**config.mk**
```make
export PLATFORM = ihp-sg13g2
export DESIGN_NAME = multi_controller_input
export DESIGN_NICKNAME = d
export VERILOG_FILES = /design/src/rtl/ctrl_pkg.sv /design/src/rtl/debounce_channel.sv /design/src/rtl/multi_controller_input.sv
export SDC_FILE = /design/constraint.sdc
export NUM_CORES = 1
export LEC_CHECK = 0
export BUFFER_PORTS_ARGS = -buffer_cell sg13g2_buf_2
export CORE_AREA = 17 17 417 420
export DETAILED_ROUTE_END_ITERATION = 10
export DIE_AREA = 0 0 434 437
export PLACE_DENSITY = 0.62
export SYNTH_ARGS = -nofsm -noshare
export SYNTH_HDL_FRONTEND = slang
export SYNTH_SLANG_ARGS = --single-unit
```
**constraint.sdc**
```tcl
create_clock -name clk -period 4.6 [get_ports clk]
set_clock_uncertainty 0.05 [all_clocks]
set_input_delay 0.23 -clock clk [delete_from_list [all_inputs] [get_ports clk]]
set_output_delay 0.23 -clock clk [all_outputs]
set_load 0.03 [all_outputs]
```
**src/rtl/ctrl_pkg.sv**
```systemverilog
// Shared definitions for the controller front end: fixed button index map
// and the opposite-direction (SOCD) resolution rule.
package ctrl_pkg;
  localparam int BTN_LEFT   = 0;
  localparam int BTN_RIGHT  = 1;
  localparam int BTN_UP     = 2;
  localparam int BTN_DOWN   = 3;
  localparam int BTN_ATTACK = 4;
  localparam int BTN_PERY   = 5;

  localparam int SOCD_PASS    = 0;
  localparam int SOCD_NEUTRAL = 1;

  // Resolve one opposing pair {hi, lo}: in neutral mode both-held means neither.
  function automatic logic [1:0] socd_pair(input logic [1:0] pair, input int mode);
    if (mode == SOCD_NEUTRAL && pair == 2'b11) return 2'b00;
    return pair;
  endfunction
endpackage

```
**src/rtl/debounce_channel.sv**
```systemverilog
// One controller channel: two-flop synchroniser followed by a counter debouncer
// that accepts a new level only after it persists DEBOUNCE_CYCLES cycles.
module debounce_channel
  import ctrl_pkg::*;
#(
  parameter int DEBOUNCE_CYCLES = 1000000
) (
  input  logic clk,
  input  logic rst_n,
  input  logic din,
  output logic stable
);
  localparam int CNT_W = $clog2(DEBOUNCE_CYCLES + 1);
  localparam logic [CNT_W-1:0] CNT_LAST = CNT_W'(DEBOUNCE_CYCLES - 1);

  logic s1_p0;
  logic s2_p1;
  logic [CNT_W-1:0] cnt;

  always_ff @(posedge clk or negedge rst_n) begin
    if (!rst_n) begin
      s1_p0  <= 1'b0;
      s2_p1  <= 1'b0;
      stable <= 1'b0;
      cnt    <= '0;
    end else begin
      s1_p0 <= din;
      // sync -> debounce boundary
      s2_p1 <= s1_p0;
      if (s2_p1 == stable) begin
        cnt <= '0;
      end else if (cnt == CNT_LAST) begin
        stable <= ~stable;
        cnt    <= '0;
      end else begin
        cnt <= cnt + CNT_W'(1);
      end
    end
  end
endmodule

```
**src/rtl/multi_controller_input.sv**
```systemverilog
// Multi-player controller front end: per-channel debounce, per-player SOCD
// resolution, then registered level, press/release pulses and long-hold flags.
module multi_controller_input
  import ctrl_pkg::*;
#(
  parameter int NUM_PLAYERS     = 2,
  parameter int NUM_BUTTONS     = 6,
  parameter int DEBOUNCE_CYCLES = 1000000,
  parameter int HOLD_CYCLES     = 50000000,
  parameter int ACTIVE_LOW      = 1,
  parameter int SOCD_MODE       = 1
) (
  input  logic                               clk,
  input  logic                               rst_n,
  input  logic [NUM_PLAYERS*NUM_BUTTONS-1:0] btn_raw,
  output logic [NUM_PLAYERS*NUM_BUTTONS-1:0] btn_level,
  output logic [NUM_PLAYERS*NUM_BUTTONS-1:0] btn_press,
  output logic [NUM_PLAYERS*NUM_BUTTONS-1:0] btn_release,
  output logic [NUM_PLAYERS*NUM_BUTTONS-1:0] btn_held,
  output logic [NUM_BUTTONS-1:0]             led
);
  localparam int N      = NUM_PLAYERS * NUM_BUTTONS;
  localparam int HOLD_W = $clog2(HOLD_CYCLES + 1);
  localparam logic [HOLD_W-1:0] HOLD_MAX = HOLD_W'(HOLD_CYCLES);

  logic [N-1:0] pin_n;
  logic [N-1:0] stable_p1;
  logic [N-1:0] socd;
  logic [HOLD_W-1:0] hcnt     [N];
  logic [HOLD_W-1:0] hcnt_nxt [N];

  assign pin_n = (ACTIVE_LOW != 0) ? ~btn_raw : btn_raw;

  for (genvar i = 0; i < N; i++) begin : g_chan
    debounce_channel #(
      .DEBOUNCE_CYCLES(DEBOUNCE_CYCLES)
    ) u_debounce (
      .clk    (clk),
      .rst_n  (rst_n),
      .din    (pin_n[i]),
      .stable (stable_p1[i])
    );
  end

  // debounce -> output boundary
  always_comb begin
    socd = stable_p1;
    for (int p = 0; p < NUM_PLAYERS; p++) begin
      socd[p*NUM_BUTTONS + BTN_LEFT +: 2] =
        socd_pair(stable_p1[p*NUM_BUTTONS + BTN_LEFT +: 2], SOCD_MODE);
      socd[p*NUM_BUTTONS + BTN_UP +: 2] =
        socd_pair(stable_p1[p*NUM_BUTTONS + BTN_UP +: 2], SOCD_MODE);
    end
  end

  // Hold count tracks cycles the registered level has already been high.
  always_comb begin
    hcnt_nxt = hcnt;
    for (int i = 0; i < N; i++) begin
      if (!btn_level[i])             hcnt_nxt[i] = '0;
      else if (hcnt[i] != HOLD_MAX)  hcnt_nxt[i] = hcnt[i] + HOLD_W'(1);
    end
  end

  always_ff @(posedge clk or negedge rst_n) begin
    if (!rst_n) begin
      btn_level   <= '0;
      btn_press   <= '0;
      btn_release <= '0;
      btn_held    <= '0;
      for (int i = 0; i < N; i++) hcnt[i] <= '0;
    end else begin
      btn_level   <= socd;
      btn_press   <= socd & ~btn_level;
      btn_release <= ~socd & btn_level;
      for (int i = 0; i < N; i++) begin
        hcnt[i]     <= hcnt_nxt[i];
        // Gated with socd so the flag drops in the same cycle as the level.
        btn_held[i] <= socd[i] && (hcnt_nxt[i] == HOLD_MAX);
      end
    end
  end

  assign led = btn_level[NUM_BUTTONS-1:0];
endmodule

```
==> results.toml, run 1 <==
[min_path]
hold_start = "g_chan[1].u_debounce.s1_p0$_DFF_PN0_"
min_path_type = "register to register"
hold_depth = 0
holdPathEnd = "g_chan[1].u_debounce.s2_p1$_DFF_PN0_"

[worst_setup_path]
r2r-start = "hcnt[0]$_DFF_PN0_"
cp_common_cell = "nand4_1"
slowest_stage = "nor4_1"
rr_worst_depth = 6
timing.reg2reg.setup_slack_ps = 2500
end_kind = "register"
worstPathRequired_ps = 4770
critPathLaunchType = "register"
cp_cell_sequence = "nand4_1, nor4_1, and4_1, nand4_1, xor2_1, nor2_1"
critPathArrivalTime_ps = 2270
criticalPathCategory = "register to register"
critPathMaxFanout = 8
slowest_delay_ps = 640
timing.rr.end = "hcnt[23]$_DFF_PN0_"

[global_route]
grt_pass1_vias = 21900
grt_max_degree = 17
grt_pass1_wl_um = 132100
overflow = 0
grt_usage_pct = 5.481
antenna_found_initial = 1

[floorplan]
start_util_pct = 36.78
die_y_um = 437
dieArea_um2 = 189700
coreArea_um2 = 160000
rows = 106
die_x_um = 434
boundaryPins = 68
tap_cells = 0

[timing]
slew_violations = 0
drv_fanout = 1
setup_tns_ps = 0
tightest_slew_ps = 700.0
hold_viol_final = 0
fin_crit_ps = 2103
max_freq_ghz = 0.4756
setup-violations-final = 0
rsz0062_at_grt = "no"
maxSlewHeadroom_pct = 72.08
final.period_utilization_pct = 45.71

[clock_network]
cts-root-buf = "buf_16"
cts_num_sinks = 636
clk_latency_ps = 360
ctsLongestPathBuffers = 3
cts_setup_buffers = 0
cts_made_buffers = 97
tritoncts = "done"
h-tree-depth = 4
clk_pin_slew_ps = 20

[finish]
final_common_cell = "dfrbpq_1"
final_layout_size_suffix_gt1_share_pct = 5.828
final_cell_area_um2 = 61750
area_growth_pct = 4.933
layout.area.seq_um2 = 31160
layout.nets = 3395
multi_input_area_um2 = 23130
nFillCells = 9724
final_cell_mix = "dfrbpq_1 (636), nor2_1 (561), xnor2_1 (291)"

[place]
dpl_cell_area_um2 = 57140
port_buffers = 67
routabilityCongestion = 0.4550
dp_hpwl_um = 57720

[synth]
yosysWarnings = 1
ys_ff_latch = 636
ys_types = 33
synth_compound_area_share_pct = 0.9989
synth_mux_area_share_pct = 0.8324
synth_seq_area_share_pct = 52.94
synth_xor_area_share_pct = 12.78
syn-num-nets = 3483
synth_comb_area_leader = "simple AND/OR/NAND/NOR gates"
synthesis.instances = 3469
synth-simple-area-share_pct = 24.69
syn_avg_cell_area_um2 = 16.96
netlist_area_um2 = 58850

[outcome]
status = "finished, violations left"
failed_checks = "max-fanout violations"

[pwr]
peakVddDrop_v = 0.003724
p_per_area_nw_per_um2 = 200.0
p_leak_uw = 6.444

[routing]
wirelength_um = 79470
dr_total_vias = 20710
drt_first_pass_iters = 4
drc = 0
avgViaCountPerCell = 6.125
postRouteAntennaNets = 0
drtIter0Drc = 816
drt-wirelength-per-cell_um = 23.50

[job]
cap_violations = 0
[sequential cells by signal, summed over array words and instances, names as in the netlist]
signal and count:
hcnt 312, g_chan.u_debounce.s2_p1 12, btn_press 12, btn_level 12, g_chan.u_debounce.stable 12, g_chan.u_debounce.cnt 240, btn_release 12, g_chan.u_debounce.s1_p0 12
btn_held 12
[cells in the mapped netlist]
master,number,share of area (%)
dfrbpq_1,636,53
nor2_1,561,6.9
buf_1,362,4.5
xnor2_1,291,7.2
xor2_1,227,5.6
nand2_1,198,2.4
nand3_1,181,2.8
inv_1,179,1.7
nand4_1,145,2.7
and2_1,124,1.9
nor4_1,99,1.8
buf_2,62,0.96
and4_1,61,1.5
nor3_1,56,0.86
nor2b_1,35,0.54
nand2b_1,32,0.49
o21ai_1,30,0.46
mux2_1,27,0.83
or2_1,25,0.39
a21oi_1,23,0.35
or4_1,21,0.52
and3_1,20,0.43
nor4_2,17,0.63
or3_1,13,0.28
nor3_2,10,0.28
buf_4,7,0.17
buf_8,7,0.28
nand3b_1,7,0.15
a21o_1,5,0.11
a221oi_1,3,0.074
buf_16,3,0.23
and3_2,1,0.022
or2_2,1,0.018
[power by group]
group	internal [uW]	switching (uW)
logic	40.9	104
registers	7520	20.4
clock network	3060	1590
[worst max-delay path by stage]
| stage | start | to | slack, ps | depth (start not counted) |
|---|---|---|---|---|
| global placement | hcnt[2]$_DFF_PN0_ | hcnt[23]$_DFF_PN0_ | 2620 | 6 |
| detailed placement | hcnt[0]$_DFF_PN0_ | hcnt[23]$_DFF_PN0_ | 2530 | 6 |
| CTS | hcnt[0]$_DFF_PN0_ | hcnt[23]$_DFF_PN0_ | 2480 | 6 |
| floorplan | hcnt[210]$_DFF_PN0_ | btn_held[3]$_DFF_PN0_ | 3060 | 8 |
| finish | hcnt[0]$_DFF_PN0_ | hcnt[23]$_DFF_PN0_ | 2500 | 6 |
| global route | hcnt[0]$_DFF_PN0_ | hcnt[23]$_DFF_PN0_ | 2300 | 6 |
[kinds of logic after synthesis]
group | Yosys count
flip-flops | 636
AND/OR/NAND/NOR | 1607
XOR/XNOR | 518
buffers and inverters | 620
multiplexers | 27
AO/OA/AOI/OAI | 61
[what timing repair did]
action | 4_1_cts | 5_1_grt
hold endpoints to repair | 12 | 0
gates resized for setup | 0 | 0
hold buffers | 12 | 0
[cell type report]
class | instances | area share, %
multi-input cells | 2213 | 37.45
diodes | 1 | 0.008814
clock inverters | 1 | 0.01763
inverters | 179 | 1.578
flip-flops and latches | 636 | 50.45
clock buffers | 97 | 7.125
repair buffers | 254 | 3.367
[per-stage QoR]
step / setup slack, ps / hold WS, ps / util, % / std cells / power (uW)
2_1_floorplan: 3064 / 133.6 / - / 3469 / 7644
3_3_place_gp: 2621 / 134.3 / 35.71 / 3270 / 7744
3_5_place_dp: 2533 / 135.0 / 35.71 / 3270 / 7745
4_1_cts: 2484 / 141.7 / 38.59 / 3380 / 12450
5_1_grt: 2301 / 135.9 / 38.59 / 3380 / 12670
6_report: 2497 / 141.6 / 38.59 / 3381 / 12350
[worst max-delay path: cells and delay by family, from the launching register on]
family | cells | cell delay [ps]
and+or+nand+nor | 5 | 1540
DFF | 1 | 240
xor gates and xnor gates | 1 | 140
[routing by layer]
layer   wire, um  track usage [%]  up-vias
Metal1         -                -    11460
Metal2     42950            13.16     9140
Metal3     36030            9.146      100
Metal4       454                0        4
Metal5        39                0        -
No activity file was read; power rests on OpenSTA's default activity.
==> inputs of run 2 (changes only) <==
ABC_AREA = 1   (was unset)
CORE_AREA = 17 17 405 408   (was 17 17 417 420)
DIE_AREA = 0 0 422 425   (was 0 0 434 437)
PLACE_DENSITY = 0.64   (was 0.62)
clock period = 1.8 ns   (was 4.6 ns; I/O delays follow)
==> run 2 against run 1 <==
  * The run ends with max-fanout violations, negative setup slack unresolved
  * Global-route usage grew 0.85 points
  * Clock power grew to 2.6 times the previous value
  * First-iteration DRC count grew 32%
  * Non-clock buffer count grew 882
  * Cell count grew 38%
  * Sequential share of layout area shrank 5.3 points
  * Setup slack lost 2700 ps
  * Fmax grew 3.3%
  * Via count grew 23%
  * Power grew to 2.6 times the previous value
  * Highest routed layer is now Metal4
==> results.toml, run 2 <==
[global_route]
grt_usage_pct = 6.331
antenna_found_initial = 0
overflow = 0
grt_pass1_wl_um = 146400
grt_max_degree = 17
grt_pass1_vias = 25550

[worst_setup_path]
critPathArrivalTime_ps = 2200
timing.reg2reg.setup_slack_ps = -230
end_kind = "register"
crit_start = "hcnt[158]$_DFF_PN0_"
rr_worst_depth = 25
r2r-start = "hcnt[158]$_DFF_PN0_"
critPathLaunchType = "register"
timing.rr.end = "btn_held[5]$_DFF_PN0_"
critPathMaxFanout = 2
worstPathRequired_ps = 1960
criticalPathCategory = "register to register"

[routing]
dr.max_layer_used = "Metal4"
drtIter0Drc = 1079
dr_total_vias = 25380
postRouteAntennaNets = 0
drc = 0
drt_first_pass_iters = 5
wl_metal3_um = 38760
wl_metal4_um = 1239
drt-metal2-wl_um = 50960
drt-wirelength-per-cell_um = 19.45
wirelength_um = 90960
avgViaCountPerCell = 5.427

[synth]
netlist_area_um2 = 55240
yosys-top-cells-area = "dfrbpq_1 (56%), nor2_1 (7.4%), nor3_1 (6.5%), nand2_1 (5.4%), inv_1 (5.4%)"
synth_top_area_share_pct = 56.40
synth_ff_type = "dfrbpq_1"
synth_seq_area_share_pct = 56.40
yosysWarnings = 1
synth.largest_area_cell = "dfrbpq_1"
synth.most_common_cell = "dfrbpq_1"
syn_avg_cell_area_um2 = 15.50
synthesis.instances = 3563
ys_types = 36
ys_ff_latch = 636
synthTopCellsByCount = "dfrbpq_1 (636), nor2_1 (563), inv_1 (548)"
syn-num-nets = 3577

[finish]
reg_top3 = "hcnt: 312 flops, g_chan.u_debounce.cnt: 240 flops"
largest_reg_flops = 312
area_growth_pct = 25.20
final_layout_size_suffix_gt1_share_pct = 19.78
final_common_cell = "buf_1"
layout.nets = 4692
antenna_cells = 0
final_cell_mix = "buf_1 (937), dfrbpq_1 (607), inv_1 (500)"
nFillCells = 8798
registers.top_by_ff_count = "hcnt"

[pwr]
p_leak_uw = 5.357
total_power_uw = 31620
p_per_area_nw_per_um2 = 457.2
peakVddDrop_v = 0.01938

[floorplan]
die_x_um = 422
boundaryPins = 68
start_util_pct = 36.99
rows = 102
coreArea_um2 = 149400
dieArea_um2 = 179400
die_y_um = 425
tap_cells = 0

[timing]
fin_crit_ps = 2035
rsz0062_at_grt = "yes"
slew_violations = 0
drv_fanout = 1
hold_viol_final = 0
tightest_slew_ps = 259.4
setup-violations-final = 58
maxSlewHeadroom_pct = 89.65
final.period_utilization_pct = 113.0
max_freq_ghz = 0.4915
setup_slack_ps = -234.8
hold_slack_ps = 88.57

[place]
port_buffers = 67
routabilityCongestion = 0.4573
dp_hpwl_um = 64430

[min_path]
min_path_type = "primary input to asynchronous set/reset pin"

[clock_network]
h-tree-depth = 4
tritoncts = "done"
ctsLongestPathBuffers = 3
clk_latency_ps = 340
cts_num_sinks = 636
cts_made_buffers = 97
cts-root-buf = "buf_16"
clk_pin_slew_ps = 20

[outcome]
failed_checks = "max-fanout violations, negative setup slack"
status = "finished, violations left"

[job]
cap_violations = 0
## run 2: cell count changes in the layout (fill, tap and decap cells not counted), moves of 90 or more
cell	delta
buf_1	+765
inv_1	+321
xnor2_1	-271
nor3_1	+268
xor2_1	-213
nand2_2	+207
nor2_2	+139
and2_1	-107
buf_2	+94
nand4_1	-90
## run 2: per-stage QoR
| step | std cells | utilization, % | TNS, ps | setup slack, ps | cell area [um2] |
|---|---|---|---|---|---|
| floorplan | 3563 | - | -2281 | -243.3 | 55390 |
| global placement | 4311 | 40.86 | -1499 | -131.4 | 61030 |
| detailed placement | 4311 | 40.86 | -3404 | -204.6 | 61030 |
| CTS | 4530 | 44.75 | -2782 | -191.9 | 66840 |
| global route | 4677 | 46.31 | -21510 | -425.2 | 69160 |
| finish | 4677 | 46.31 | -5191 | -234.8 | 69160 |
## run 2: layout make-up
cell class	instances	area [um2]	area share (%)
Clock inverter	1	10.89	0.01574
Timing Repair Buffer	1136	8936	12.92
Multi-Input combinational cell	2249	21460	31.03
Inverter	558	3146	4.549
Clock buffer	97	4400	6.361
Sequential cell	636	31210	45.12
## run 2: power by group
part,internal [uW],switching [uW]
clock network,7830,4100
registers,19200,30.7
logic,134,296
total,27200,4430
## run 2: worst max-delay path: stages (launching register included)
cell and delay, ps:
dfrbpq_1 170, nand3_1 70, nor2b_2 50, nand2_2 40
nor2_2 40, nand2_2 40, nor2_2 50, buf_1 70
buf_1 70, buf_1 70, buf_1 60, buf_1 70
buf_1 70, buf_1 60, buf_1 70, inv_1 50
nand2_1 60, inv_1 40, nand3_1 110, nor3_2 100
nand2_1 70, nor2_1 60, nand3_1 120, nor3_2 110
nand3_1 80, nor2_1 70
## run 2: what timing repair did
action | CTS | global route
hold buffers | 12 | 0
setup endpoints to repair | 59 | 166
pin swaps | 55 | 195
setup buffers | 113 | 218
gates resized for setup | 89 | 340
gates cloned | 0 | 0
hold endpoints to repair | 12 | 0
## run 2: per-layer routing
| metal | global-route usage [%] | vias up |
|---|---|---|
| Metal5 | 0 | - |
| Metal4 | 0 | 0 |
| Metal3 | 10.50 | 280 |
| Metal2 | 15.21 | 11030 |
| Metal1 | - | 14080 |
## run 2: kinds of logic after synthesis
family / Yosys count / synth area share [%]
AOI/OAI and AO/OA: 114 / 1.908
xor gates and xnor gates: 34 / 0.8934
buffers and inverters: 678 / 7.400
DFF: 636 / 56.40
muxes: 10 / 0.3284
and+or+nand+nor: 2091 / 33.07
## run 2: worst max-delay path by stage
stage	endpoint	slack, ps	cells past startpoint
detailed placement	btn_held[3]$_DFF_PN0_	-200	19
CTS	hcnt[259]$_DFF_PN0_	-190	15
finish	btn_held[5]$_DFF_PN0_	-230	25
global route	btn_held[5]$_DFF_PN0_	-430	25
global placement	btn_held[2]$_DFF_PN0_	-130	17
floorplan	btn_held[6]$_DFF_PN0_	-240	19
==> inputs of run 3 (changes only) <==
CELL_PAD_IN_SITES_DETAIL_PLACEMENT = 1   (was unset)
CELL_PAD_IN_SITES_GLOBAL_PLACEMENT = 2   (was unset)
PLACE_DENSITY = 0.79   (was 0.64)
==> run 3 against run 2 <==
  * The flow still finishes with violations (max-fanout violations, negative setup slack)
  * Flip-flop and latch count did not move
  * Global-route usage rose by 0.95 points
  * Via count rose by 2.8%
  * Clock-buffer cell count did not move
  * Non-clock buffer count rose by 199
  * Die area did not move
  * Combinational power barely moved
  * Setup slack improved by 19 ps
  * Sequential share of layout area fell by 1.0 points
  * Largest cell class unchanged
  * Largest power group unchanged
==> results.toml, run 3 (synthesis gave the netlist of run 2 again) <==
[outcome]
status = "finished, violations left"
failed_checks = "max-fanout violations, negative setup slack"

[worst_setup_path]
critPathLaunchType = "register"
cp_common_cell = "nand3_1"
worstPathRequired_ps = 1950
timing.reg2reg.setup_slack_ps = -220
slowest_delay_ps = 180
end_kind = "register"
slowest_stage = "dfrbpq_1"
critPathArrivalTime_ps = 2170
r2r-start = "hcnt[130]$_DFF_PN0_"
critPathMaxFanout = 4
worst_path_dominant_cell_family = "simple AND/OR/NAND/NOR gates"
rr_worst_depth = 15
cp_cell_sequence = "nand3_1, nor3_2, nand3_1, nor3_2, nand3_1, nor2_2, nand2_2, nor2_2, nand4_1, buf_4, nor3_2, nand3_1, nand2b_1, nand3_1, nor3_2"
criticalPathCategory = "register to register"
critPathBufInv = 1
timing.rr.end = "btn_held[6]$_DFF_PN0_"

[routing]
drc = 0
drt_first_pass_iters = 5
postRouteAntennaNets = 0
avgViaCountPerCell = 5.353
drt-wirelength-per-cell_um = 21.46
dr_total_vias = 26100
drtIter0Drc = 810
wirelength_um = 104600

[place]
dp_cells = 4402
dp_hpwl_um = 74280
routabilityCongestion = 0.4548
dpl_cell_area_um2 = 61640
port_buffers = 67

[clock_network]
ctsLongestPathBuffers = 3
h-tree-depth = 4
cts-root-buf = "buf_16"
cts_made_buffers = 97
tritoncts = "done"
clk_latency_ps = 340
cts_num_sinks = 636
clk_pin_slew_ps = 20

[timing]
tightest_slew_ps = 342.0
fin_crit_ps = 2016
max_freq_ghz = 0.4960
setup-violations-final = 64
maxSlewHeadroom_pct = 86.36
hold_viol_final = 0
setup_slack_ps = -216.2
slew_violations = 0
rsz0062_at_grt = "yes"
drv_fanout = 1
final.period_utilization_pct = 112.0

[floorplan]
tap_cells = 0
boundaryPins = 68
coreArea_um2 = 149400
die_x_um = 422
dieArea_um2 = 179400
rows = 102
die_y_um = 425
start_util_pct = 36.99

[min_path]
hold_depth = 0
hold_start = "g_chan[4].u_debounce.s1_p0$_DFF_PN0_"
min_path_type = "register to register"
holdPathEnd = "g_chan[4].u_debounce.s2_p1$_DFF_PN0_"

[pwr]
seqPwrFrac_pct = 60.7
clkPwrFrac_pct = 38.0
internal-power_uw = 27180
peakVddDrop_v = 0.008333
p_per_area_nw_per_um2 = 448.5
net-switching-power_uw = 4548
p_leak_uw = 4.779
swShare_pct = 14.33
combPwrFrac_pct = 1.4

[finish]
largest_reg_flops = 312
layout.nets = 4891
nFillCells = 10450
final_cell_area_um2 = 70740
registers.top_by_ff_count = "hcnt"
final_layout_size_suffix_gt1_share_pct = 19.52
fin_util_pct = 47.36
final_cells = 4876
final_common_cell = "buf_1"
antenna_cells = 0
area_growth_pct = 28.05
final_cell_mix = "buf_1 (1133), dfrbpq_1 (608), inv_1 (500)"
reg_top3 = "hcnt: 312 flops, g_chan.u_debounce.cnt: 240 flops"

[global_route]
grt_usage_pct = 7.285
grt_pass1_vias = 27850
grt_pass1_wl_um = 167000
antenna_found_initial = 1
overflow = 0
grt_max_degree = 17

[job]
cap_violations = 0
-- run 3: cell count changes in the layout (fill, tap and decap cells not counted), sizes merged --
cell	delta
buf	+199
-- run 3: area by class of cell --
class,instances,area [um2],share of cell area (%)
clock buffers,97,4400,6.220
clock inverters,1,10.89,0.01539
inverters,558,3146,4.448
multi-input cells,2249,21590,30.52
flip-flops and latches,636,31210,44.12
repair buffers,1335,10380,14.68
-- run 3: worst max-delay path by stage --
stage,from,endpoint,slack (ps),depth (start not counted)
2_1_floorplan,hcnt[130]$_DFF_PN0_,btn_held[6]$_DFF_PN0_,-240,19
3_3_place_gp,g_chan[2].u_debounce.stable$_DFFE_PN0P_,btn_held[2]$_DFF_PN0_,-180,19
3_5_place_dp,hcnt[105]$_DFF_PN0_,btn_held[7]$_DFF_PN0_,-230,14
4_1_cts,hcnt[104]$_DFF_PN0_,btn_held[7]$_DFF_PN0_,-190,16
5_1_grt,hcnt[130]$_DFF_PN0_,btn_held[6]$_DFF_PN0_,-400,15
6_report,hcnt[130]$_DFF_PN0_,btn_held[6]$_DFF_PN0_,-220,15
-- run 3: power by group through the flow --
| stage | combinational [uW] | clock, uW | sequential, uW |
|---|---|---|---|
| 6_report | 433 | 12000 | 19300 |
| 5_1_grt | 490 | 12800 | 19200 |
| 4_1_cts | 430 | 12300 | 19200 |
| 3_5_place_dp | 411 | 0 | 19400 |
| 3_3_place_gp | 404 | 0 | 19400 |
| 2_1_floorplan | 88.7 | 0 | 19400 |
-- run 3: layer usage --
layer / global-route usage [%] / up-vias / wire length [um]
Metal1: - / 14500 / -
Metal2: 18.37 / 11470 / 61650
Metal3: 11.37 / 135 / 42270
Metal4: 0.01146 / 0 / 722
Metal5: 0 / - / 0
-- run 3: timing repair --
item / 4_1_cts / 5_1_grt
endpoints found under the hold margin: 12 / 0
setup endpoints to repair: 78 / 174
pin swaps: 70 / 170
setup buffers: 183 / 253
hold buffers: 12 / 0
resized for setup: 114 / 350
-- run 3: through the flow --
stage | hold slack, ps | TNS (ps) | setup slack [ps] | total power, uW
after CTS | 75.61 | -3685 | -191.2 | 31920
after floorplan | 90.84 | -2281 | -243.3 | 19480
after detailed placement | 134.8 | -5414 | -228.3 | 19800
final | 139.1 | -5230 | -216.2 | 31730
after global routing | 87.90 | -23760 | -397.2 | 32510
after global placement | 134.2 | -2334 | -183.2 | 19790
